===== config.mk =====
export PLATFORM = asap7
export DESIGN_NAME = axi_mem_bw_limiter_flat
export DESIGN_NICKNAME = d
export VERILOG_FILES = /design/src/rtl/axi_mem_bw_limiter_pkg.sv /design/src/rtl/axi_mem_bw_limiter_if.sv /design/src/rtl/axi_mem_bw_limiter_bucket.sv /design/src/rtl/axi_mem_bw_limiter.sv /design/src/flat_wrapper.sv
export SDC_FILE = /design/constraint.sdc
export NUM_CORES = 1
export LEC_CHECK = 0
export ABC_AREA = 1
export BUFFER_PORTS_ARGS = -buffer_cell BUFx2_ASAP7_75t_R
export CAP_MARGIN = 40
export CORE_AREA = 1 1 17.6 17.8
export CORNER = BC
export CTS_CLUSTER_DIAMETER = 5
export CTS_CLUSTER_SIZE = 8
export DETAILED_ROUTE_END_ITERATION = 8
export DIE_AREA = 0 0 18.6 18.8
export PLACE_DENSITY = 0.83
export SYNTH_ARGS = -nofsm -noshare
export SYNTH_HDL_FRONTEND = slang
export SYNTH_SLANG_ARGS = --single-unit

===== constraint.sdc =====
# times in ps, capacitances in fF
create_clock -name uncoreclk -period 1430 [get_ports uncoreclk]
set_input_delay 71.5 -clock uncoreclk [delete_from_list [all_inputs] [get_ports uncoreclk]]
set_output_delay 71.5 -clock uncoreclk [all_outputs]
set_load 2 [all_outputs]

===== src/rtl/axi_mem_bw_limiter_pkg.sv =====
// rtl/axi_mem_bw_limiter_pkg.sv - shared types, widths and cost helper for the AXI bandwidth limiter
package bw_limiter_pkg;
  localparam int TOKEN_W = 16;
  localparam int COST_W  = 9;
  localparam int ADDR_W  = 32;
  localparam int DATA_W  = 64;
  localparam int ID_W    = 1;

  typedef enum logic [1:0] {IDLE = 2'd0, FWD_AR = 2'd1, FWD_AW = 2'd2} state_e;
  typedef enum logic {GRANT_AR = 1'b0, GRANT_AW = 1'b1} grant_e;

  typedef struct packed {
    logic [ID_W-1:0]   id;
    logic [ADDR_W-1:0] addr;
    logic [7:0]        len;
    logic [2:0]        size;
    logic [1:0]        burst;
    logic              lock;
    logic [3:0]        cache;
    logic [2:0]        prot;
    logic [3:0]        qos;
  } ax_beat_t;

  // Beats in the burst, clamped to the bucket size so an oversize burst can still drain a full bucket.
  function automatic logic [COST_W-1:0] beat_cost(input logic [7:0] len, input logic en,
                                                  input logic [TOKEN_W-1:0] cap);
    logic [COST_W-1:0] raw;
    raw = {1'b0, len} + COST_W'(1);
    if (!en) beat_cost = '0;
    else if (TOKEN_W'(raw) > cap) beat_cost = cap[COST_W-1:0];
    else beat_cost = raw;
  endfunction
endpackage


===== src/rtl/axi_mem_bw_limiter_if.sv =====
// rtl/axi_mem_bw_limiter_if.sv - AXI4 bus bundle, 64-bit data, 1-bit ID, all five channels
interface axi_mem_bw_limiter_if;
  import bw_limiter_pkg::*;

  logic [ID_W-1:0]   awid;   logic [ADDR_W-1:0] awaddr; logic [7:0] awlen; logic [2:0] awsize;
  logic [1:0]        awburst; logic awlock; logic [3:0] awcache; logic [2:0] awprot; logic [3:0] awqos;
  logic              awvalid; logic awready;
  logic [DATA_W-1:0] wdata;  logic [DATA_W/8-1:0] wstrb; logic wlast; logic wvalid; logic wready;
  logic [ID_W-1:0]   bid;    logic [1:0] bresp; logic bvalid; logic bready;
  logic [ID_W-1:0]   arid;   logic [ADDR_W-1:0] araddr; logic [7:0] arlen; logic [2:0] arsize;
  logic [1:0]        arburst; logic arlock; logic [3:0] arcache; logic [2:0] arprot; logic [3:0] arqos;
  logic              arvalid; logic arready;
  logic [ID_W-1:0]   rid;    logic [DATA_W-1:0] rdata; logic [1:0] rresp; logic rlast; logic rvalid;
  logic              rready;

  modport master (
    output awid, awaddr, awlen, awsize, awburst, awlock, awcache, awprot, awqos, awvalid,
    input  awready,
    output wdata, wstrb, wlast, wvalid, input wready,
    input  bid, bresp, bvalid, output bready,
    output arid, araddr, arlen, arsize, arburst, arlock, arcache, arprot, arqos, arvalid,
    input  arready,
    input  rid, rdata, rresp, rlast, rvalid, output rready
  );

  modport slave (
    input  awid, awaddr, awlen, awsize, awburst, awlock, awcache, awprot, awqos, awvalid,
    output awready,
    input  wdata, wstrb, wlast, wvalid, output wready,
    output bid, bresp, bvalid, input bready,
    input  arid, araddr, arlen, arsize, arburst, arlock, arcache, arprot, arqos, arvalid,
    output arready,
    output rid, rdata, rresp, rlast, rvalid, input rready
  );
endinterface


===== src/rtl/axi_mem_bw_limiter_bucket.sv =====
// rtl/axi_mem_bw_limiter_bucket.sv - token bucket: tokens, refill counter, saturation, eligibility
module bw_token_bucket
  import bw_limiter_pkg::*;
#(
  parameter int BUCKET_MAX    = 64,
  parameter int REFILL_PERIOD = 16,
  parameter int REFILL_AMT    = 4
) (
  input  logic              clk_i,
  input  logic              rst_i,
  input  logic [COST_W-1:0] ar_cost_i,
  input  logic [COST_W-1:0] aw_cost_i,
  input  logic [COST_W-1:0] deduct_i,
  output logic              ar_ok_o,
  output logic              aw_ok_o
);
  localparam int XW = TOKEN_W + 1;
  localparam logic [TOKEN_W-1:0] MAX_T    = TOKEN_W'(BUCKET_MAX);
  localparam logic [XW-1:0]      MAX_X    = XW'(BUCKET_MAX);
  localparam logic [XW-1:0]      AMT_X    = XW'(REFILL_AMT);
  localparam logic [TOKEN_W-1:0] LAST_CNT = TOKEN_W'(REFILL_PERIOD - 1);

  logic [TOKEN_W-1:0] tokens_q, tokens_d, cnt_q, cnt_d;
  logic               refill;
  logic [XW-1:0]      sum;

  // One extra bit keeps a same-cycle deduct and refill exact before saturating.
  always_comb begin
    refill   = (cnt_q == LAST_CNT);
    cnt_d    = refill ? '0 : cnt_q + TOKEN_W'(1);
    sum      = {1'b0, tokens_q} - XW'(deduct_i) + (refill ? AMT_X : '0);
    tokens_d = (sum > MAX_X) ? MAX_T : sum[TOKEN_W-1:0];
    ar_ok_o  = (TOKEN_W'(ar_cost_i) <= tokens_q);
    aw_ok_o  = (TOKEN_W'(aw_cost_i) <= tokens_q);
  end

  always_ff @(posedge clk_i) begin
    if (rst_i) begin
      tokens_q <= MAX_T;
      cnt_q    <= '0;
    end else begin
      tokens_q <= tokens_d;
      cnt_q    <= cnt_d;
    end
  end
endmodule


===== src/rtl/axi_mem_bw_limiter.sv =====
// rtl/axi_mem_bw_limiter.sv - token-bucket AR/AW rate limiter; BW_LIMIT_STATS_EN adds stall/beat counters
module axi_mem_bw_limiter
  import bw_limiter_pkg::*;
#(
  parameter int BUCKET_MAX    = 64,
  parameter int REFILL_PERIOD = 16,
  parameter int REFILL_AMT    = 4
) (
  input  logic                 uncoreclk,
  input  logic                 uncorerst,
  input  logic                 limit_en,
  axi_mem_bw_limiter_if.slave  s_axi,
  axi_mem_bw_limiter_if.master m_axi
`ifdef BW_LIMIT_STATS_EN
  ,
  output logic [31:0]          stall_cnt,
  output logic [31:0]          beat_cnt
`endif
);
  state_e            state_q, state_d;
  grant_e            last_q, last_d;
  ax_beat_t          hold_q, hold_d, s_ar, s_aw;
  logic [COST_W-1:0] ar_cost, aw_cost, deduct;
  logic              ar_ok, aw_ok, ar_elig, aw_elig, idle, pick_ar, pick_aw;

  assign ar_cost = beat_cost(s_axi.arlen, limit_en, TOKEN_W'(BUCKET_MAX));
  assign aw_cost = beat_cost(s_axi.awlen, limit_en, TOKEN_W'(BUCKET_MAX));

  assign s_ar = '{id: s_axi.arid, addr: s_axi.araddr, len: s_axi.arlen, size: s_axi.arsize,
                  burst: s_axi.arburst, lock: s_axi.arlock, cache: s_axi.arcache,
                  prot: s_axi.arprot, qos: s_axi.arqos};
  assign s_aw = '{id: s_axi.awid, addr: s_axi.awaddr, len: s_axi.awlen, size: s_axi.awsize,
                  burst: s_axi.awburst, lock: s_axi.awlock, cache: s_axi.awcache,
                  prot: s_axi.awprot, qos: s_axi.awqos};

  bw_token_bucket #(
    .BUCKET_MAX(BUCKET_MAX), .REFILL_PERIOD(REFILL_PERIOD), .REFILL_AMT(REFILL_AMT)
  ) u_bucket (
    .clk_i(uncoreclk), .rst_i(uncorerst), .ar_cost_i(ar_cost), .aw_cost_i(aw_cost),
    .deduct_i(deduct), .ar_ok_o(ar_ok), .aw_ok_o(aw_ok)
  );

  always_ff @(posedge uncoreclk) begin
    if (uncorerst) begin
      state_q <= IDLE;
      last_q  <= GRANT_AW;
      hold_q  <= '0;
    end else begin
      state_q <= state_d;
      last_q  <= last_d;
      hold_q  <= hold_d;
    end
  end

  // AR wins a tie unless it took the previous grant.
  always_comb begin
    idle    = (state_q == IDLE) && !uncorerst;
    ar_elig = s_axi.arvalid && ar_ok;
    aw_elig = s_axi.awvalid && aw_ok;
    pick_ar = idle && ar_elig && (!aw_elig || last_q == GRANT_AW);
    pick_aw = idle && aw_elig && !pick_ar;
    state_d = state_q;
    last_d  = last_q;
    hold_d  = hold_q;
    deduct  = '0;
    case (state_q)
      IDLE: begin
        if (pick_ar) begin
          state_d = FWD_AR; last_d = GRANT_AR; hold_d = s_ar; deduct = ar_cost;
        end else if (pick_aw) begin
          state_d = FWD_AW; last_d = GRANT_AW; hold_d = s_aw; deduct = aw_cost;
        end
      end
      FWD_AR:  if (m_axi.arready) state_d = IDLE;
      FWD_AW:  if (m_axi.awready) state_d = IDLE;
      default: state_d = IDLE;
    endcase
  end

  always_comb begin
    s_axi.arready = pick_ar;
    s_axi.awready = pick_aw;
    m_axi.arvalid = (state_q == FWD_AR) && !uncorerst;
    m_axi.awvalid = (state_q == FWD_AW) && !uncorerst;
    m_axi.arid    = hold_q.id;    m_axi.awid    = hold_q.id;
    m_axi.araddr  = hold_q.addr;  m_axi.awaddr  = hold_q.addr;
    m_axi.arlen   = hold_q.len;   m_axi.awlen   = hold_q.len;
    m_axi.arsize  = hold_q.size;  m_axi.awsize  = hold_q.size;
    m_axi.arburst = hold_q.burst; m_axi.awburst = hold_q.burst;
    m_axi.arlock  = hold_q.lock;  m_axi.awlock  = hold_q.lock;
    m_axi.arcache = hold_q.cache; m_axi.awcache = hold_q.cache;
    m_axi.arprot  = hold_q.prot;  m_axi.awprot  = hold_q.prot;
    m_axi.arqos   = hold_q.qos;   m_axi.awqos   = hold_q.qos;
  end

  assign m_axi.wdata  = s_axi.wdata;
  assign m_axi.wstrb  = s_axi.wstrb;
  assign m_axi.wlast  = s_axi.wlast;
  assign m_axi.wvalid = s_axi.wvalid;
  assign s_axi.wready = m_axi.wready;
  assign s_axi.bid    = m_axi.bid;
  assign s_axi.bresp  = m_axi.bresp;
  assign s_axi.bvalid = m_axi.bvalid;
  assign m_axi.bready = s_axi.bready;
  assign s_axi.rid    = m_axi.rid;
  assign s_axi.rdata  = m_axi.rdata;
  assign s_axi.rresp  = m_axi.rresp;
  assign s_axi.rlast  = m_axi.rlast;
  assign s_axi.rvalid = m_axi.rvalid;
  assign m_axi.rready = s_axi.rready;

`ifdef BW_LIMIT_STATS_EN
  logic [31:0] stall_q, beat_q;

  always_ff @(posedge uncoreclk) begin
    if (uncorerst) begin
      stall_q <= '0;
      beat_q  <= '0;
    end else begin
      if (state_q == IDLE && ((s_axi.arvalid && !ar_ok) || (s_axi.awvalid && !aw_ok)))
        stall_q <= stall_q + 32'd1;
      beat_q <= beat_q + 32'(deduct);
    end
  end

  assign stall_cnt = stall_q;
  assign beat_cnt  = beat_q;
`endif
endmodule


===== src/flat_wrapper.sv =====
// flat-port wrapper written by rule: the top's interface ports become plain ports
module axi_mem_bw_limiter_flat import bw_limiter_pkg::*;
#(
  parameter int BUCKET_MAX    = 64,
  parameter int REFILL_PERIOD = 16,
  parameter int REFILL_AMT    = 4
)
  (uncoreclk, uncorerst, limit_en, s_axi_awid, s_axi_awaddr, s_axi_awlen, s_axi_awsize, s_axi_awburst, s_axi_awlock, s_axi_awcache, s_axi_awprot, s_axi_awqos, s_axi_awvalid, s_axi_awready, s_axi_wdata, s_axi_wstrb, s_axi_wlast, s_axi_wvalid, s_axi_wready, s_axi_bid, s_axi_bresp, s_axi_bvalid, s_axi_bready, s_axi_arid, s_axi_araddr, s_axi_arlen, s_axi_arsize, s_axi_arburst, s_axi_arlock, s_axi_arcache, s_axi_arprot, s_axi_arqos, s_axi_arvalid, s_axi_arready, s_axi_rid, s_axi_rdata, s_axi_rresp, s_axi_rlast, s_axi_rvalid, s_axi_rready, m_axi_awid, m_axi_awaddr, m_axi_awlen, m_axi_awsize, m_axi_awburst, m_axi_awlock, m_axi_awcache, m_axi_awprot, m_axi_awqos, m_axi_awvalid, m_axi_awready, m_axi_wdata, m_axi_wstrb, m_axi_wlast, m_axi_wvalid, m_axi_wready, m_axi_bid, m_axi_bresp, m_axi_bvalid, m_axi_bready, m_axi_arid, m_axi_araddr, m_axi_arlen, m_axi_arsize, m_axi_arburst, m_axi_arlock, m_axi_arcache, m_axi_arprot, m_axi_arqos, m_axi_arvalid, m_axi_arready, m_axi_rid, m_axi_rdata, m_axi_rresp, m_axi_rlast, m_axi_rvalid, m_axi_rready);
  axi_mem_bw_limiter_if s_axi_i ();
  axi_mem_bw_limiter_if m_axi_i ();
  input  logic uncoreclk;
  input  logic uncorerst;
  input  logic limit_en;
  input wire logic [$bits(s_axi_i.awid)-1:0] s_axi_awid;
  input wire logic [$bits(s_axi_i.awaddr)-1:0] s_axi_awaddr;
  input wire logic [$bits(s_axi_i.awlen)-1:0] s_axi_awlen;
  input wire logic [$bits(s_axi_i.awsize)-1:0] s_axi_awsize;
  input wire logic [$bits(s_axi_i.awburst)-1:0] s_axi_awburst;
  input wire logic [$bits(s_axi_i.awlock)-1:0] s_axi_awlock;
  input wire logic [$bits(s_axi_i.awcache)-1:0] s_axi_awcache;
  input wire logic [$bits(s_axi_i.awprot)-1:0] s_axi_awprot;
  input wire logic [$bits(s_axi_i.awqos)-1:0] s_axi_awqos;
  input wire logic [$bits(s_axi_i.awvalid)-1:0] s_axi_awvalid;
  output wire logic [$bits(s_axi_i.awready)-1:0] s_axi_awready;
  input wire logic [$bits(s_axi_i.wdata)-1:0] s_axi_wdata;
  input wire logic [$bits(s_axi_i.wstrb)-1:0] s_axi_wstrb;
  input wire logic [$bits(s_axi_i.wlast)-1:0] s_axi_wlast;
  input wire logic [$bits(s_axi_i.wvalid)-1:0] s_axi_wvalid;
  output wire logic [$bits(s_axi_i.wready)-1:0] s_axi_wready;
  output wire logic [$bits(s_axi_i.bid)-1:0] s_axi_bid;
  output wire logic [$bits(s_axi_i.bresp)-1:0] s_axi_bresp;
  output wire logic [$bits(s_axi_i.bvalid)-1:0] s_axi_bvalid;
  input wire logic [$bits(s_axi_i.bready)-1:0] s_axi_bready;
  input wire logic [$bits(s_axi_i.arid)-1:0] s_axi_arid;
  input wire logic [$bits(s_axi_i.araddr)-1:0] s_axi_araddr;
  input wire logic [$bits(s_axi_i.arlen)-1:0] s_axi_arlen;
  input wire logic [$bits(s_axi_i.arsize)-1:0] s_axi_arsize;
  input wire logic [$bits(s_axi_i.arburst)-1:0] s_axi_arburst;
  input wire logic [$bits(s_axi_i.arlock)-1:0] s_axi_arlock;
  input wire logic [$bits(s_axi_i.arcache)-1:0] s_axi_arcache;
  input wire logic [$bits(s_axi_i.arprot)-1:0] s_axi_arprot;
  input wire logic [$bits(s_axi_i.arqos)-1:0] s_axi_arqos;
  input wire logic [$bits(s_axi_i.arvalid)-1:0] s_axi_arvalid;
  output wire logic [$bits(s_axi_i.arready)-1:0] s_axi_arready;
  output wire logic [$bits(s_axi_i.rid)-1:0] s_axi_rid;
  output wire logic [$bits(s_axi_i.rdata)-1:0] s_axi_rdata;
  output wire logic [$bits(s_axi_i.rresp)-1:0] s_axi_rresp;
  output wire logic [$bits(s_axi_i.rlast)-1:0] s_axi_rlast;
  output wire logic [$bits(s_axi_i.rvalid)-1:0] s_axi_rvalid;
  input wire logic [$bits(s_axi_i.rready)-1:0] s_axi_rready;
  output wire logic [$bits(m_axi_i.awid)-1:0] m_axi_awid;
  output wire logic [$bits(m_axi_i.awaddr)-1:0] m_axi_awaddr;
  output wire logic [$bits(m_axi_i.awlen)-1:0] m_axi_awlen;
  output wire logic [$bits(m_axi_i.awsize)-1:0] m_axi_awsize;
  output wire logic [$bits(m_axi_i.awburst)-1:0] m_axi_awburst;
  output wire logic [$bits(m_axi_i.awlock)-1:0] m_axi_awlock;
  output wire logic [$bits(m_axi_i.awcache)-1:0] m_axi_awcache;
  output wire logic [$bits(m_axi_i.awprot)-1:0] m_axi_awprot;
  output wire logic [$bits(m_axi_i.awqos)-1:0] m_axi_awqos;
  output wire logic [$bits(m_axi_i.awvalid)-1:0] m_axi_awvalid;
  input wire logic [$bits(m_axi_i.awready)-1:0] m_axi_awready;
  output wire logic [$bits(m_axi_i.wdata)-1:0] m_axi_wdata;
  output wire logic [$bits(m_axi_i.wstrb)-1:0] m_axi_wstrb;
  output wire logic [$bits(m_axi_i.wlast)-1:0] m_axi_wlast;
  output wire logic [$bits(m_axi_i.wvalid)-1:0] m_axi_wvalid;
  input wire logic [$bits(m_axi_i.wready)-1:0] m_axi_wready;
  input wire logic [$bits(m_axi_i.bid)-1:0] m_axi_bid;
  input wire logic [$bits(m_axi_i.bresp)-1:0] m_axi_bresp;
  input wire logic [$bits(m_axi_i.bvalid)-1:0] m_axi_bvalid;
  output wire logic [$bits(m_axi_i.bready)-1:0] m_axi_bready;
  output wire logic [$bits(m_axi_i.arid)-1:0] m_axi_arid;
  output wire logic [$bits(m_axi_i.araddr)-1:0] m_axi_araddr;
  output wire logic [$bits(m_axi_i.arlen)-1:0] m_axi_arlen;
  output wire logic [$bits(m_axi_i.arsize)-1:0] m_axi_arsize;
  output wire logic [$bits(m_axi_i.arburst)-1:0] m_axi_arburst;
  output wire logic [$bits(m_axi_i.arlock)-1:0] m_axi_arlock;
  output wire logic [$bits(m_axi_i.arcache)-1:0] m_axi_arcache;
  output wire logic [$bits(m_axi_i.arprot)-1:0] m_axi_arprot;
  output wire logic [$bits(m_axi_i.arqos)-1:0] m_axi_arqos;
  output wire logic [$bits(m_axi_i.arvalid)-1:0] m_axi_arvalid;
  input wire logic [$bits(m_axi_i.arready)-1:0] m_axi_arready;
  input wire logic [$bits(m_axi_i.rid)-1:0] m_axi_rid;
  input wire logic [$bits(m_axi_i.rdata)-1:0] m_axi_rdata;
  input wire logic [$bits(m_axi_i.rresp)-1:0] m_axi_rresp;
  input wire logic [$bits(m_axi_i.rlast)-1:0] m_axi_rlast;
  input wire logic [$bits(m_axi_i.rvalid)-1:0] m_axi_rvalid;
  output wire logic [$bits(m_axi_i.rready)-1:0] m_axi_rready;
  assign s_axi_i.awid = s_axi_awid;
  assign s_axi_i.awaddr = s_axi_awaddr;
  assign s_axi_i.awlen = s_axi_awlen;
  assign s_axi_i.awsize = s_axi_awsize;
  assign s_axi_i.awburst = s_axi_awburst;
  assign s_axi_i.awlock = s_axi_awlock;
  assign s_axi_i.awcache = s_axi_awcache;
  assign s_axi_i.awprot = s_axi_awprot;
  assign s_axi_i.awqos = s_axi_awqos;
  assign s_axi_i.awvalid = s_axi_awvalid;
  assign s_axi_awready = s_axi_i.awready;
  assign s_axi_i.wdata = s_axi_wdata;
  assign s_axi_i.wstrb = s_axi_wstrb;
  assign s_axi_i.wlast = s_axi_wlast;
  assign s_axi_i.wvalid = s_axi_wvalid;
  assign s_axi_wready = s_axi_i.wready;
  assign s_axi_bid = s_axi_i.bid;
  assign s_axi_bresp = s_axi_i.bresp;
  assign s_axi_bvalid = s_axi_i.bvalid;
  assign s_axi_i.bready = s_axi_bready;
  assign s_axi_i.arid = s_axi_arid;
  assign s_axi_i.araddr = s_axi_araddr;
  assign s_axi_i.arlen = s_axi_arlen;
  assign s_axi_i.arsize = s_axi_arsize;
  assign s_axi_i.arburst = s_axi_arburst;
  assign s_axi_i.arlock = s_axi_arlock;
  assign s_axi_i.arcache = s_axi_arcache;
  assign s_axi_i.arprot = s_axi_arprot;
  assign s_axi_i.arqos = s_axi_arqos;
  assign s_axi_i.arvalid = s_axi_arvalid;
  assign s_axi_arready = s_axi_i.arready;
  assign s_axi_rid = s_axi_i.rid;
  assign s_axi_rdata = s_axi_i.rdata;
  assign s_axi_rresp = s_axi_i.rresp;
  assign s_axi_rlast = s_axi_i.rlast;
  assign s_axi_rvalid = s_axi_i.rvalid;
  assign s_axi_i.rready = s_axi_rready;
  assign m_axi_awid = m_axi_i.awid;
  assign m_axi_awaddr = m_axi_i.awaddr;
  assign m_axi_awlen = m_axi_i.awlen;
  assign m_axi_awsize = m_axi_i.awsize;
  assign m_axi_awburst = m_axi_i.awburst;
  assign m_axi_awlock = m_axi_i.awlock;
  assign m_axi_awcache = m_axi_i.awcache;
  assign m_axi_awprot = m_axi_i.awprot;
  assign m_axi_awqos = m_axi_i.awqos;
  assign m_axi_awvalid = m_axi_i.awvalid;
  assign m_axi_i.awready = m_axi_awready;
  assign m_axi_wdata = m_axi_i.wdata;
  assign m_axi_wstrb = m_axi_i.wstrb;
  assign m_axi_wlast = m_axi_i.wlast;
  assign m_axi_wvalid = m_axi_i.wvalid;
  assign m_axi_i.wready = m_axi_wready;
  assign m_axi_i.bid = m_axi_bid;
  assign m_axi_i.bresp = m_axi_bresp;
  assign m_axi_i.bvalid = m_axi_bvalid;
  assign m_axi_bready = m_axi_i.bready;
  assign m_axi_arid = m_axi_i.arid;
  assign m_axi_araddr = m_axi_i.araddr;
  assign m_axi_arlen = m_axi_i.arlen;
  assign m_axi_arsize = m_axi_i.arsize;
  assign m_axi_arburst = m_axi_i.arburst;
  assign m_axi_arlock = m_axi_i.arlock;
  assign m_axi_arcache = m_axi_i.arcache;
  assign m_axi_arprot = m_axi_i.arprot;
  assign m_axi_arqos = m_axi_i.arqos;
  assign m_axi_arvalid = m_axi_i.arvalid;
  assign m_axi_i.arready = m_axi_arready;
  assign m_axi_i.rid = m_axi_rid;
  assign m_axi_i.rdata = m_axi_rdata;
  assign m_axi_i.rresp = m_axi_rresp;
  assign m_axi_i.rlast = m_axi_rlast;
  assign m_axi_i.rvalid = m_axi_rvalid;
  assign m_axi_rready = m_axi_i.rready;
  axi_mem_bw_limiter #(.BUCKET_MAX(BUCKET_MAX), .REFILL_PERIOD(REFILL_PERIOD), .REFILL_AMT(REFILL_AMT)) u_core (.uncoreclk(uncoreclk), .uncorerst(uncorerst), .limit_en(limit_en), .s_axi(s_axi_i), .m_axi(m_axi_i));
endmodule

Word level (Yosys, flattened, before mapping)
Cells that the tools add are included.
{"block": "word_totals", "ff_bits": 93, "input_bits": 273, "latchBits": 0, "ramBits": 0, "output_inout_bits": 270, "word_cells": 65, "mem_count": 0, "romBits": 0}
{"block": "classes", "n_reduce_logical": 19, "mux": 17, "bitwise": 0, "n_eq_ne": 6, "add_sub_neg": 5, "n_shift": 0, "magnitude_cmp": 5, "multipliers": 0, "div_mod_pow": 0}
{"op": "$mux 58", "count": 2}
{"op": "$mux 9", "count": 7}
{"op": "$le 9x16->1", "count": 2}
{"op": "$add 8x1->9 const B", "count": 2}
{"op": "$gt 9x7->1 const B", "count": 2}
{"op": "$add 17x3->17", "count": 1}
{"op": "$gt 17x7->1 const B", "count": 1}
{"op": "$sub 16x9->17", "count": 1}
{"op": "$add 16x1->16 const B", "count": 1}
{"op": "$eq 16x4->1 const B", "count": 1}
{"op": "$logic_and 1x1->1", "count": 9}
{"op": "$mux 2", "count": 4}
{"op": "$pmux 2 s3", "count": 1}
{"op": "$ne 2x2->1 const B", "count": 2}
{"op": "$reduce_or 2->1", "count": 2}
{"op": "$logic_not 1->1", "count": 3}
{"op": "$mux 3", "count": 1}
{"op": "$ne 3x3->1 const B", "count": 1}
{"op": "$reduce_and 3->1", "count": 1}
{"op": "$eq 2x1->1 const B", "count": 1}
{"op": "$eq 2x2->1 const B", "count": 1}
{"op": "$logic_not 2->1", "count": 1}
{"op": "$mux 1", "count": 2}
{"op": "$reduce_and 2->1", "count": 1}
{"op": "other kinds (2)", "count": 2}

Longest topological paths before layout
Gate-level depths: netlist of the first run.
{"block": "depth", "ltp_word": 18, "depth_mapped": 29, "depth_no_buf": 28}

By module
Synthesis of the first run repeated with hierarchy kept, for this count alone.
{"block": "hier_totals", "cells_unflattened": 1275, "hier_area_um2": 133.553}
{"mod": "axi_mem_bw_limiter", "cells_per_inst": 872, "seq_area_each_um2": 17.788, "instances": 1, "area_each_um2": 87.859}
{"mod": "bw_token_bucket", "cells_per_inst": 403, "seq_area_each_um2": 9.331, "instances": 1, "area_each_um2": 45.694}

Least setup slack after synthesis of the first run
No wires, ideal clock.
{"block": "synth_path", "path_type": "input -> register", "start": "in s_axi_awlen[0]", "end": "reg u_core.u_bucket.tokens_q[2]", "setup_ps": 12.8, "stages": 27, "path_buffers": 2, "t_required_ps": 1417.2, "slack_ps": 804.2, "t_arrival_ps": 613.0, "path_cell_list": "BUFx6f > NAND2x2 > NOR2x2 > AOI21x1 > INVx1 > AOI21x1 > NOR2x2 > NAND2x1 > NOR2x1 > AOI21x1 > AOI21x1 > NAND2x2 > AOI21x1 > BUFx2 > AO32x1 > FAx1 > FAx1 > INVx1 > NAND3x1 > NOR2x2 > OAI21x1 > OAI21x1 > XOR2x2 > INVx1 > NOR2x1 > NAND3x2 > NOR3x1"}
{"block": "synth_between", "elab_chain_len": 18, "word_cells_on_any_way": 19, "classes_between": "add/sub (3); order compare (3); mux (5); reduce/logical (8)"}
{"item": "from (decl)", "line_no": "flat_wrapper.sv:16", "rtl": "input wire logic [$bits(s_axi_i.awlen)-1:0] s_axi_awlen;"}
{"item": "$add 8x1->9 *", "line_no": "axi_mem_bw_limiter_pkg.sv:28", "rtl": "raw = {1'b0, len} + COST_W'(1);"}
{"item": "$gt 9x7->1", "line_no": "axi_mem_bw_limiter_pkg.sv:30", "rtl": "else if (TOKEN_W'(raw) > cap) beat_cost = cap[COST_W-1:0];"}
{"item": "$mux 9 *", "line_no": "axi_mem_bw_limiter_pkg.sv:30"}
{"item": "$mux 9 *", "line_no": "axi_mem_bw_limiter_pkg.sv:29", "rtl": "if (!en) beat_cost = '0;"}
{"item": "$le 9x16->1 *", "line_no": "axi_mem_bw_limiter_bucket.sv:34", "rtl": "aw_ok_o = (TOKEN_W'(aw_cost_i) <= tokens_q);"}
{"item": "$logic_and 1x1->1 *", "line_no": "axi_mem_bw_limiter.sv:59", "rtl": "aw_elig = s_axi.awvalid && aw_ok;"}
{"item": "$logic_not 1->1", "line_no": "axi_mem_bw_limiter.sv:60", "rtl": "pick_ar = idle && ar_elig && (!aw_elig || last_q == GRANT_AW);"}
{"item": "$logic_or 1x1->1", "line_no": "axi_mem_bw_limiter.sv:60"}
{"item": "[3 not listed]"}
{"item": "named net s_axi_awready", "line_no": "flat_wrapper.sv:24", "rtl": "output wire logic [$bits(s_axi_i.awready)-1:0] s_axi_awready;"}
{"item": "$mux 9 *", "line_no": "axi_mem_bw_limiter.sv:70", "rtl": "end else if (pick_aw) begin"}
{"item": "$mux 9 *", "line_no": "axi_mem_bw_limiter.sv:68", "rtl": "if (pick_ar) begin"}
{"item": "$mux 9 *", "line_no": "axi_mem_bw_limiter.sv:66", "rtl": "case (state_q)"}
{"item": "$sub 16x9->17 *", "line_no": "axi_mem_bw_limiter_bucket.sv:31", "rtl": "sum = {1'b0, tokens_q} - XW'(deduct_i) + (refill ? AMT_X : '0);"}
{"item": "$add 17x3->17 *", "line_no": "axi_mem_bw_limiter_bucket.sv:31"}
{"item": "$gt 17x7->1", "line_no": "axi_mem_bw_limiter_bucket.sv:32", "rtl": "tokens_d = (sum > MAX_X) ? MAX_T : sum[TOKEN_W-1:0];"}
{"item": "$reduce_or 2->1 (no source line)"}
{"item": "to (signal assigned)", "line_no": "axi_mem_bw_limiter_bucket.sv:42", "rtl": "tokens_q <= tokens_d;"}
{"item": "to (decl)", "line_no": "axi_mem_bw_limiter_bucket.sv:23", "rtl": "logic [TOKEN_W-1:0] tokens_q, tokens_d, cnt_q, cnt_d;"}
Mark *: on every way through the listed nets, which the timed path passes. The rest lies on a longest branch.
A chain may end at the register's enable or synchronous reset.

Worst setup path after layout of the first run
{"block": "layout_path", "start": "reg u_core.u_bucket.tokens_q[5]", "end": "reg u_core.u_bucket.tokens_q[1]"}
{"block": "layout_between", "elab_chain_len": 14, "word_cells_on_any_way": 18, "classes_between": "add/sub (2); order compare (3); mux (3); reduce/logical (10)"}
{"item": "$le 9x16->1", "line_no": "axi_mem_bw_limiter_bucket.sv:34"}
{"item": "$logic_and 1x1->1", "line_no": "axi_mem_bw_limiter.sv:59"}
{"item": "$logic_not 1->1", "line_no": "axi_mem_bw_limiter.sv:60"}
{"item": "$logic_or 1x1->1", "line_no": "axi_mem_bw_limiter.sv:60"}
{"item": "$logic_and 1x1->1", "line_no": "axi_mem_bw_limiter.sv:60"}
{"item": "$logic_not 1->1", "line_no": "axi_mem_bw_limiter.sv:61", "rtl": "pick_aw = idle && aw_elig && !pick_ar;"}
{"item": "$logic_and 1x1->1", "line_no": "axi_mem_bw_limiter.sv:61"}
{"item": "$mux 9", "line_no": "axi_mem_bw_limiter.sv:70"}
{"item": "$mux 9", "line_no": "axi_mem_bw_limiter.sv:68"}
{"item": "$mux 9", "line_no": "axi_mem_bw_limiter.sv:66"}
{"item": "$sub 16x9->17 *", "line_no": "axi_mem_bw_limiter_bucket.sv:31"}
{"item": "$add 17x3->17 *", "line_no": "axi_mem_bw_limiter_bucket.sv:31"}
{"item": "$gt 17x7->1", "line_no": "axi_mem_bw_limiter_bucket.sv:32"}
{"item": "$reduce_or 2->1 (no source line)"}
Every way passes the cells marked *; elsewhere a longest branch is shown, timed or not.

==> results of run 1 <==
-- cell usage after synthesis --
library cell and n:
AND4x1 2, OR3x1 1, OR4x1 1, AOI22x1 1, DFFHQNx1 93, AND5x1 1, AND2x2 59, OR2x2 1
NAND3x2 5, NOR3x2 2, NOR2x1 57, BUFx2 249, INVx1 160, NAND3x1 21, NOR3x1 13, AO221x1 1
XNOR2x2 4, AO32x1 58, AOI21x1 42, NOR2x2 8, INVx2 4, NAND2x1 69, NAND2x2 11, BUFx3 1
MAJx2 1, XOR2x2 33, AND3x1 58, OAI21x1 47, TIELOx1 1, BUFx6f 1, FAx1 3, OA21x2 36
AO21x1 44
-- area by class of cell --
cell class	instances	area (um2)
Clock inverter	5	0.7144
Tie cell	9	0.3937
Sequential cell	93	27.12
Inverter	164	7.232
Multi-Input combinational cell	579	63.76
Tap cell	122	3.558
Clock buffer	11	1.225
Fill cell	1353	150.1
Timing Repair Buffer	246	18.05
-- cell families after synthesis --
family | after synthesis | synth area share
DFF | 93 | 0.2327
other | 1 | 0.0003753
and+or+nand+nor | 309 | 0.2756
AOI/OAI and AO/OA | 229 | 0.2142
adders and majority gates | 4 | 0.006381
buffers and inverters | 415 | 0.2198
xor gates and xnor gates | 37 | 0.05092
-- power groups by stage --
stage / combinational [uW] / clock [uW] / sequential (uW)
final: 87.3 / 60.9 / 108
after global routing: 90.9 / 64.5 / 108
after CTS: 87.3 / 61.9 / 108
after detailed placement: 87.0 / 0 / 111
after global placement: 86.4 / 0 / 111
after floorplan: 81.6 / 0 / 111
-- critical path: stages, from the launching register on --
cell and delay (ps):
DFFHQNx1 73, INVx1 46, NOR3x1 28, NOR2x2 14
NAND2x1 11, NOR2x1 13, AOI21x1 12, AOI21x1 15
NAND2x1 73, AOI21x1 20, AO32x1 35, FAx1 97
FAx1 37, INVx1 23, NAND3x1 22, NOR2x2 12
OAI21x1 18, OAI21x1 13, XOR2x2 28, INVx1 7
NOR2x1 14, NAND3x2 18, NOR3x1 13
-- state kept, by name (all words and copies together) (netlist names) --
signal                    count
u_core.m_axi.araddr          32
u_core.u_bucket.cnt_q        16
u_core.u_bucket.tokens_q     16
u_core.m_axi.arlen            8
u_core.m_axi.arcache          4
u_core.m_axi.arqos            4
u_core.m_axi.arprot           3
u_core.m_axi.arsize           3
u_core.m_axi.arburst          2
u_core.state_q                2
u_core.last_q                 1
u_core.m_axi.arid             1
u_core.m_axi.arlock           1
-- metrics by stage --
step | utilization | std cells
6_report | 0.4485 | 1229
5_1_grt | 0.4485 | 1229
4_1_cts | 0.4485 | 1229
3_5_place_dp | 0.4413 | 1213
3_3_place_gp | 0.4408 | 1212
2_1_floorplan | - | 1096
-- worst paths after layout --
| path | startpoint | endpoint | slack, ps |
|---|---|---|---|
| worst max-delay path | u_core.u_bucket.tokens_q[5]$_SDFF_PP0_ | u_core.u_bucket.tokens_q[1]$_SDFF_PP0_ | 757 |
| worst min-delay path | uncorerst | u_core.last_q$_SDFFE_PP1P_ | 37 |
| worst max register to register | u_core.u_bucket.tokens_q[5]$_SDFF_PP0_ | u_core.u_bucket.tokens_q[1]$_SDFF_PP0_ | 757 |
| worst min register to register | u_core.u_bucket.cnt_q[0]$_SDFF_PP0_ | u_core.u_bucket.cnt_q[0]$_SDFF_PP0_ | 44 |
-- layer usage --
metal / GRT usage / wire length, um
M2: 0.1832 / 887
M6: 0.01082 / 27
M5: 0.05244 / 288
M7: 0 / 0
M3: 0.1783 / 1206
M4: 0.05391 / 463
==> impl_metrics.yaml, run 1 <==
place:
  dp_hpwl_um: 2381
  preCtsSetupSlack_ps: 733.3
  port_buffers: 242
  place_area_um2: 120.1
  place_congestion: 0.5831
sta:
  worst_pin_slew_ps: 191.5
  slew_viol_final: 0
  skew_ps: 3.849
  slew_headroom: 0.4017
  grt_setup_unrepaired: "false"
  setup_viol: 0
  timing.final.crit_share: 0.4703
  hold_viol_final: 0
  fin_setup_tns_ps: 0
  fmax_mhz: 1487
  period_minus_slack_ps: 672.6
  whs_ps: 36.89
  setup_ws_ps: 757.4
clock_network:
  postCtsSetupBuffers: 0
  clock_path_buffers: 2
  cts_buffers: 9
  clk_pin_slew_ps: 22
  clock-sinks: 93
  clock_latency_ps: 50
  clockRootBuffer: "BUFx4"
  cts_resized: 0
  h-tree-depth: 3
  cts_tree: "done"
  postCtsHoldBufs: 0
power_and_ir_drop:
  power_uw: 255.8
  irDropWorstVdd_v: 0.0009152
  p_sw_frac: 0.3413
  cellPowerDensity_nw_per_um2: 2096
  comb_power_share: 0.341
  seq_power_share: 0.421
  switching_power_uw: 87.32
  leakagePower_uw: 0.07846
  p_int_uw: 168.4
  clkPwrFrac: 0.238
logic_synthesis:
  synth_top_area_share: 0.2327
  yosys_warnings: 1
  synthesis.area_um2: 116.5
  postSynthCellCount: 1088
  synth_seq_cells: 93
  avgSynthCellArea_um2: 0.1071
  yosysTopAreaCell: "DFFHQNx1"
  synth_cell_type_count: 33
  ys_top_cells_by_area: "DFFHQNx1 23%, BUFx2 16%, INVx1 6.0%, AO32x1 5.8%, NAND2x1 5.2%"
  yosysSeqAreaShare: 0.2327
run:
  cap_violations: 0
floorplanning:
  start_util: 0.4282
  die-area_um2: 349.7
  core_area_um2: 272.2
  rows: 61
  die_w_um: 18.60
  num_io_pins: 543
  die-height_um: 18.80
critical_path:
  cp.required_ps: 1468
  cp-start-kind: "flip-flop"
  arrival_ps: 711
  worstSetupEndpointType: "flip-flop"
  r2r_cells: 22
  worstPathMaxFanout: 29
  worst-setup-path-type: "reg -> reg"
global_route:
  grt_pass1_vias: 7983
  grt_usage: 0.09553
  grt_max_degree: 67
  grt_overflow: 0
  grt_pass1_wl_um: 4220
routing:
  first_pass_iters: 4
  routed_via_density: 7.016
  wl_per_cell_um: 2.338
  drtIter0Drc: 182
  num_vias: 8623
  drt_wl_total_um: 2873
  ant_nets: 0
  drc: 0
hold_path:
  worstHoldPathType: "in -> reg"
  whs_path_depth: 2
outcome:
  outcome: "complete, no violations"
finish:
  mostFrequentLayoutCells: "243 x BUFx2, 160 x INVx1, 93 x DFFHQNx1, 69 x NAND2x1, 59 x AND2x2"
  area_delta_synth_final_pct: 4.729
  fin_area_um2: 122.0
  drive_above_1_share: 0.3848
  nNetsFinal: 1378
  diodes: 0
  layout_commonest_cell: "BUFx2"
(Power assumes the default switching activity.)
==> run 2, diff against run 1 <==
Settings changed: ABC_AREA 1 to 0, PLACE_DENSITY 0.83 to 0.84.
Clock period 1430 ps to 550 ps, I/O delays scaled along.
==> run 2 against run 1 <==
Power rose to 3.0 times the previous value. Utilization rose by 3.4 points. Combinational power rose to 3.4 times the previous value. Final cell count rose by 8.8%. Critical path type unchanged. Largest cell class unchanged. Largest power group is now combinational logic.
==> impl_metrics.yaml, run 2 <==
clock_network:
  clock-sinks: 93
  clock_latency_ps: 54
  cts_tree: "done"
  cts_buffers: 9
  h-tree-depth: 3
  clockRootBuffer: "BUFx4"
  clock_path_buffers: 2
  clk_pin_slew_ps: 25
power_and_ir_drop:
  irDropWorstVdd_v: 0.002507
  leakagePower_uw: 0.08731
  comb_power_share: 0.389
  p_sw_frac: 0.3510
  clkPwrFrac: 0.228
  p_int_uw: 500.1
  switching_power_uw: 270.5
  power_uw: 770.7
  seq_power_share: 0.384
  cellPowerDensity_nw_per_um2: 5868
routing:
  routed-wl-m3_um: 1354
  routed_via_density: 7.184
  drc: 0
  drt_wl_total_um: 3239
  ant_nets: 0
  first_pass_iters: 4
  wl_m4_um: 563
  num_vias: 9605
  wl_per_cell_um: 2.423
  wl_m2_um: 984
  drtIter0Drc: 307
floorplanning:
  die-area_um2: 349.7
  num_io_pins: 543
  die-height_um: 18.80
  rows: 61
  die_w_um: 18.60
  start_util: 0.4185
  core_area_um2: 272.2
global_route:
  grt_pass1_wl_um: 4656
  grt_pass1_vias: 8752
  grt_max_degree: 78
  grt_usage: 0.1062
  grt_overflow: 0
finish:
  utilization: 0.4826
  area_delta_synth_final_pct: 15.33
  diodes: 0
  mostFrequentLayoutCells: "300 x BUFx2, 156 x INVx1, 130 x OA211x2, 97 x NAND2x1, 91 x DFFHQNx1"
  nNetsFinal: 1486
  largest_register_ffs: 32
  drive_above_1_share: 0.5481
  layout_commonest_cell: "BUFx2"
  final.fill_count: 1279
sta:
  fmax_mhz: 1853
  grt_setup_unrepaired: "true"
  skew_ps: 6.565
  setup_viol: 0
  period_minus_slack_ps: 539.7
  slew_viol_final: 0
  worst_pin_slew_ps: 212.3
  timing.final.crit_share: 0.9812
  slew_headroom: 0.3366
  hold_viol_final: 0
logic_synthesis:
  postSynthCellCount: 1062
  synth_seq_cells: 93
  avgSynthCellArea_um2: 0.1072
  ys_top_cells_by_area: "DFFHQNx1 24%, BUFx2 17%, OA211x2 13%, NAND2x1 7.5%, INVx1 6.0%"
  synthArstFlopShare: 0
  synthFlopType: "DFFHQNx1"
  yosysTopAreaCell: "DFFHQNx1"
  yosysSeqAreaShare: 0.2381
  yosys_warnings: 1
  synth_common_cells: "258 x BUFx2, 156 x INVx1, 130 x OA211x2"
  synth_cell_type_count: 48
  synthesis.area_um2: 113.9
  synth_most_common_cell: "BUFx2"
  synth_top_area_share: 0.2381
place:
  place_congestion: 0.6171
  dp_hpwl_um: 2588
  port_buffers: 242
critical_path:
  cp-start-kind: "flip-flop"
  worst-setup-path-type: "reg -> reg"
  arrival_ps: 583
  worstSetupEndpointType: "flip-flop"
  cp.required_ps: 593
  worstPathMaxFanout: 7
run:
  cap_violations: 0
hold_path:
  worstHoldPathType: "in -> reg"
outcome:
  outcome: "complete, no violations"
[run 2: stage by stage]
step	cells	area [um2]	hold slack, ps	setup WS (ps)	TNS, ps
after floorplan	1070	114.6	29.48	-57.07	-364.7
after global placement	1258	123.9	45.14	-21.69	-130.3
after detailed placement	1259	124.3	46.01	-28.53	-176.1
after CTS	1332	130.9	1.828	4.626	0
after global routing	1337	131.3	0.1703	-5.333	-26.56
final	1337	131.3	2.979	10.35	0
[run 2: worst paths after layout]
check                                                 to  cells past startpoint                                    from  slack, ps
setup reg to reg  u_core.u_bucket.tokens_q[1]$_SDFF_PP0_                     23  u_core.u_bucket.tokens_q[2]$_SDFF_PP0_         10
hold / removal        u_core.m_axi.arlen[6]$_SDFFE_PP0P_                      2                          s_axi_arlen[6]          3
setup / recovery  u_core.u_bucket.tokens_q[1]$_SDFF_PP0_                     23  u_core.u_bucket.tokens_q[2]$_SDFF_PP0_         10
hold reg to reg      u_core.u_bucket.cnt_q[2]$_SDFF_PP0_                      2     u_core.u_bucket.cnt_q[2]$_SDFF_PP0_         47
[run 2: kinds of logic after synthesis]
group                    Yosys count  synth area share
AO/OA/AOI/OAI                    216            0.2256
XOR/XNOR                          40           0.05697
buffers and inverters            424            0.2357
other                              1         0.0003841
adder cells (fa/ha/maj)            6          0.008834
flip-flops                        93            0.2381
AND/OR/NAND/NOR                  282            0.2344
[run 2: power by group through the flow]
| stage | logic, uW | clock network [uW] | registers (uW) |
|---|---|---|---|
| detailed placement | 286 | 0 | 305 |
| global route | 310 | 186 | 297 |
| floorplan | 249 | 0 | 303 |
| global placement | 284 | 0 | 305 |
| CTS | 296 | 178 | 295 |
| finish | 300 | 176 | 296 |
[run 2: layout make-up]
cell class | instances | area (um2) | area share
clock buffer | 9 | 0.9185 | 0.006994
clock inverter | 7 | 1.545 | 0.01177
inverter | 157 | 6.926 | 0.05273
multi-input combinational | 544 | 59.88 | 0.4559
sequential | 93 | 27.15 | 0.2067
tap | 122 | 3.558 | 0.02709
tie | 9 | 0.3937 | 0.002997
timing repair buffer | 396 | 30.97 | 0.2358
[run 2: timing repair]
item	in CTS	in global routing
endpoints found under the hold margin	55	2
pin swaps	2	16
setup buffers	1	3
hold buffers	56	2
resized for setup	1	1
endpoints found under the setup margin	6	6
[run 2: routing by layer]
metal | vias to the layer above | track usage | part of all wire
M1 | 3596 | - | -
M3 | 769 | 0.1934 | 0.42
M7 | - | 0 | 0
M2 | 4783 | 0.2114 | 0.30
M6 | 2 | 0.02004 | 0.017
M5 | 100 | 0.05715 | 0.086
M4 | 355 | 0.05369 | 0.17
[run 2: critical path, stage by stage, from the launching register on]
cell and delay (ps):
DFFHQNx2 52, BUFx6f 19, OR5x1 25, AND5x1 18, AO221x1 21, AO22x1 20
AOI221x1 16, OR2x2 25, INVx5 6, OR3x1 21, NAND2x1 11, FAx1 36
BUFx3 19, FAx1 19, NOR2x1 13, AND4x1 24, AO31x2 19, AOI211x1 12
XOR2x2 26, OR5x1 28, OAI21x1 10, AND4x1 24, AND4x2 34, AND5x2 28
==> run 3, diff against run 2 <==
Settings changed: RECOVER_POWER set to 100.
==> run 3 against run 2 <==
The run now ends with max-slew violations unresolved. Routed wire length grew 0.31%. Clock power is essentially flat. Non-clock buffer count is the same. Via count grew 0.72%. Clock-buffer cell count is the same. First-iteration DRC count shrank 7.5%. Largest cell class unchanged. Largest power group unchanged.
==> impl_metrics.yaml, run 3 (synthesized netlist as in run 2, its figures left out) <==
routing:
  drc: 0
  drtIter0Drc: 284
  routed_via_density: 7.236
  ant_nets: 0
  wl_per_cell_um: 2.430
  drt_wl_total_um: 3249
  num_vias: 9674
  first_pass_iters: 4
power_and_ir_drop:
  seq_power_share: 0.383
  clkPwrFrac: 0.228
  p_int_uw: 501.2
  comb_power_share: 0.389
  p_sw_frac: 0.3508
  cellPowerDensity_nw_per_um2: 5898
  irDropWorstVdd_v: 0.002513
  power_uw: 772.3
  leakagePower_uw: 0.08660
  switching_power_uw: 270.9
floorplanning:
  rows: 61
  die-area_um2: 349.7
  die_w_um: 18.60
  core_area_um2: 272.2
  start_util: 0.4185
  die-height_um: 18.80
  num_io_pins: 543
critical_path:
  crit_cells: 23
  crit_family: "simple AND/OR/NAND/NOR gates"
  reg2reg_to: "u_core.u_bucket.tokens_q[1]$_SDFF_PP0_"
  timing.rr.start: "u_core.u_bucket.tokens_q[2]$_SDFF_PP0_"
  worst_path_largest_cell_delay_ps: 52
  cp-start-kind: "flip-flop"
  cp.buffers_inverters: 3
  r2r_cells: 23
  cp_slowest_cell: "DFFHQNx2"
  cp_cell_sequence: "BUFx6f -> OR5x1 -> AND5x1 -> AO221x1 -> AO22x1 -> AOI221x1 -> OR2x2 -> INVx5 -> OR3x1 -> NAND2x1 -> FAx1 -> BUFx3 -> FAx1 -> NOR2x1 -> AND4x1 -> AO31x2 -> AOI211x1 -> XOR2x2 -> OR5x1 -> OAI21x1 -> AND4x1 -> AND4x2 -> AND5x2"
  cp.required_ps: 593
  reg2reg_slack_ps: 10
  worst-setup-path-type: "reg -> reg"
  endpoint: "u_core.u_bucket.tokens_q[1]$_SDFF_PP0_"
  arrival_ps: 583
  worstSetupEndpointType: "flip-flop"
  worstPathMaxFanout: 7
  cp-startpoint: "u_core.u_bucket.tokens_q[2]$_SDFF_PP0_"
finish:
  area_delta_synth_final_pct: 14.98
  diodes: 0
  nNetsFinal: 1486
  drive_above_1_share: 0.5481
  largest_register_ffs: 32
  utilization: 0.4811
  layout_commonest_cell: "BUFx2"
  mostFrequentLayoutCells: "307 x BUFx2, 156 x INVx1, 130 x OA211x2, 97 x NAND2x1, 91 x DFFHQNx1"
  final_cells: 1337
global_route:
  grt_overflow: 0
  grt_max_degree: 78
  grt_pass1_wl_um: 4656
  grt_pass1_vias: 8752
  grt_usage: 0.1062
clock_network:
  clock_path_buffers: 2
  clock_latency_ps: 54
  clock-sinks: 93
  clk_pin_slew_ps: 25
  h-tree-depth: 3
  cts_buffers: 9
  cts_tree: "done"
  clockRootBuffer: "BUFx4"
place:
  port_buffers: 242
  place_inst: 1259
  place_congestion: 0.6171
  preCtsSetupSlack_ps: -28.53
  dp_hpwl_um: 2588
sta:
  setup_ws_ps: 9.972
  timing.final.crit_share: 0.9819
  setup_viol: 0
  period_minus_slack_ps: 540.0
  skew_ps: 6.684
  hold_viol_final: 0
  grt_setup_unrepaired: "true"
  worst_pin_slew_ps: 326.6
  slew_viol_final: 18
  fmax_mhz: 1852
  slew_headroom: -0.02062
outcome:
  violations: "max-slew violations"
  outcome: "complete, but fails checks"
hold_path:
  worstHoldPathType: "in -> reg"
  whs_path_depth: 2
run:
  cap_violations: 0
==> run 3: changes by cell type in the layout (fill, tap and decap cells not counted) <==
cell / delta
BUFx3: -5
BUFx16f: -1
BUFx2: +7
BUFx6f: -1
==> run 3: metrics by stage <==
| stage | setup TNS (ps) | hold WS [ps] | instance area [um2] |
|---|---|---|---|
| 6_report | 0 | 2.684 | 130.9 |
| 5_1_grt | -26.43 | 0.1703 | 130.9 |
| 4_1_cts | 0 | 1.828 | 130.9 |
| 3_5_place_dp | -176.1 | 46.01 | 124.3 |
| 3_3_place_gp | -130.3 | 45.14 | 123.9 |
| 2_1_floorplan | -364.7 | 29.48 | 114.6 |
==> run 3: worst min-delay path by stage <==
stage | from | to
5_1_grt | s_axi_arlen[6] | u_core.m_axi.arlen[6]$_SDFFE_PP0P_
3_5_place_dp | u_core.u_bucket.cnt_q[2]$_SDFF_PP0_ | u_core.u_bucket.cnt_q[2]$_SDFF_PP0_
2_1_floorplan | uncorerst | u_core.last_q$_SDFFE_PP1P_
3_3_place_gp | u_core.u_bucket.cnt_q[2]$_SDFF_PP0_ | u_core.u_bucket.cnt_q[2]$_SDFF_PP0_
6_report | s_axi_arlen[6] | u_core.m_axi.arlen[6]$_SDFFE_PP0P_
4_1_cts | m_axi_awready | u_core.state_q[1]$_SDFFE_PP0P_
==> run 3: worst reg2reg max path: stages (launching register included) <==
cell and delay, ps:
DFFHQNx2 52, BUFx6f 21, OR5x1 26, AND5x1 18
AO221x1 21, AO22x1 20, AOI221x1 15, OR2x2 25
INVx5 6, OR3x1 21, NAND2x1 11, FAx1 36
BUFx3 19, FAx1 20, NOR2x1 13, AND4x1 24
AO31x2 19, AOI211x1 12, XOR2x2 26, OR5x1 29
OAI21x1 10, AND4x1 24, AND4x2 34, AND5x2 29
==> run 3: repair_timing <==
action | in CTS | in global routing
setup endpoints to repair | 6 | 6
hold buffers | 56 | 2
gates resized for setup | 1 | 1
pin swaps | 2 | 16
endpoints found under the hold margin | 55 | 2
setup buffers | 1 | 3
==> run 3: layout make-up <==
type / count / area (um2)
repair buffers: 396 / 30.57
clock buffers: 9 / 0.9185
clock inverters: 7 / 1.545
fillers: 1287 / 141.2
tie cells: 9 / 0.3937
multi-input cells: 544 / 59.88
inverters: 157 / 6.926
well taps: 122 / 3.558
flip-flops and latches: 93 / 27.15
==> run 3: metal layers <==
metal  global-route usage  up-vias  wire length (um)
M7                      0        -                 0
M6                0.02004        2                55
M5                0.05715      102               283
M4                0.05369      358               552
M3                 0.1934      767              1358
M2                 0.2114     4850               999
M1                      -     3595                 -
==> run 3: power by group through the flow <==
stage | clock [uW] | combinational, uW | sequential [uW]
6_report | 176 | 301 | 296
2_1_floorplan | 0 | 249 | 303
4_1_cts | 178 | 296 | 295
3_5_place_dp | 0 | 286 | 305
5_1_grt | 186 | 311 | 297
3_3_place_gp | 0 | 284 | 305
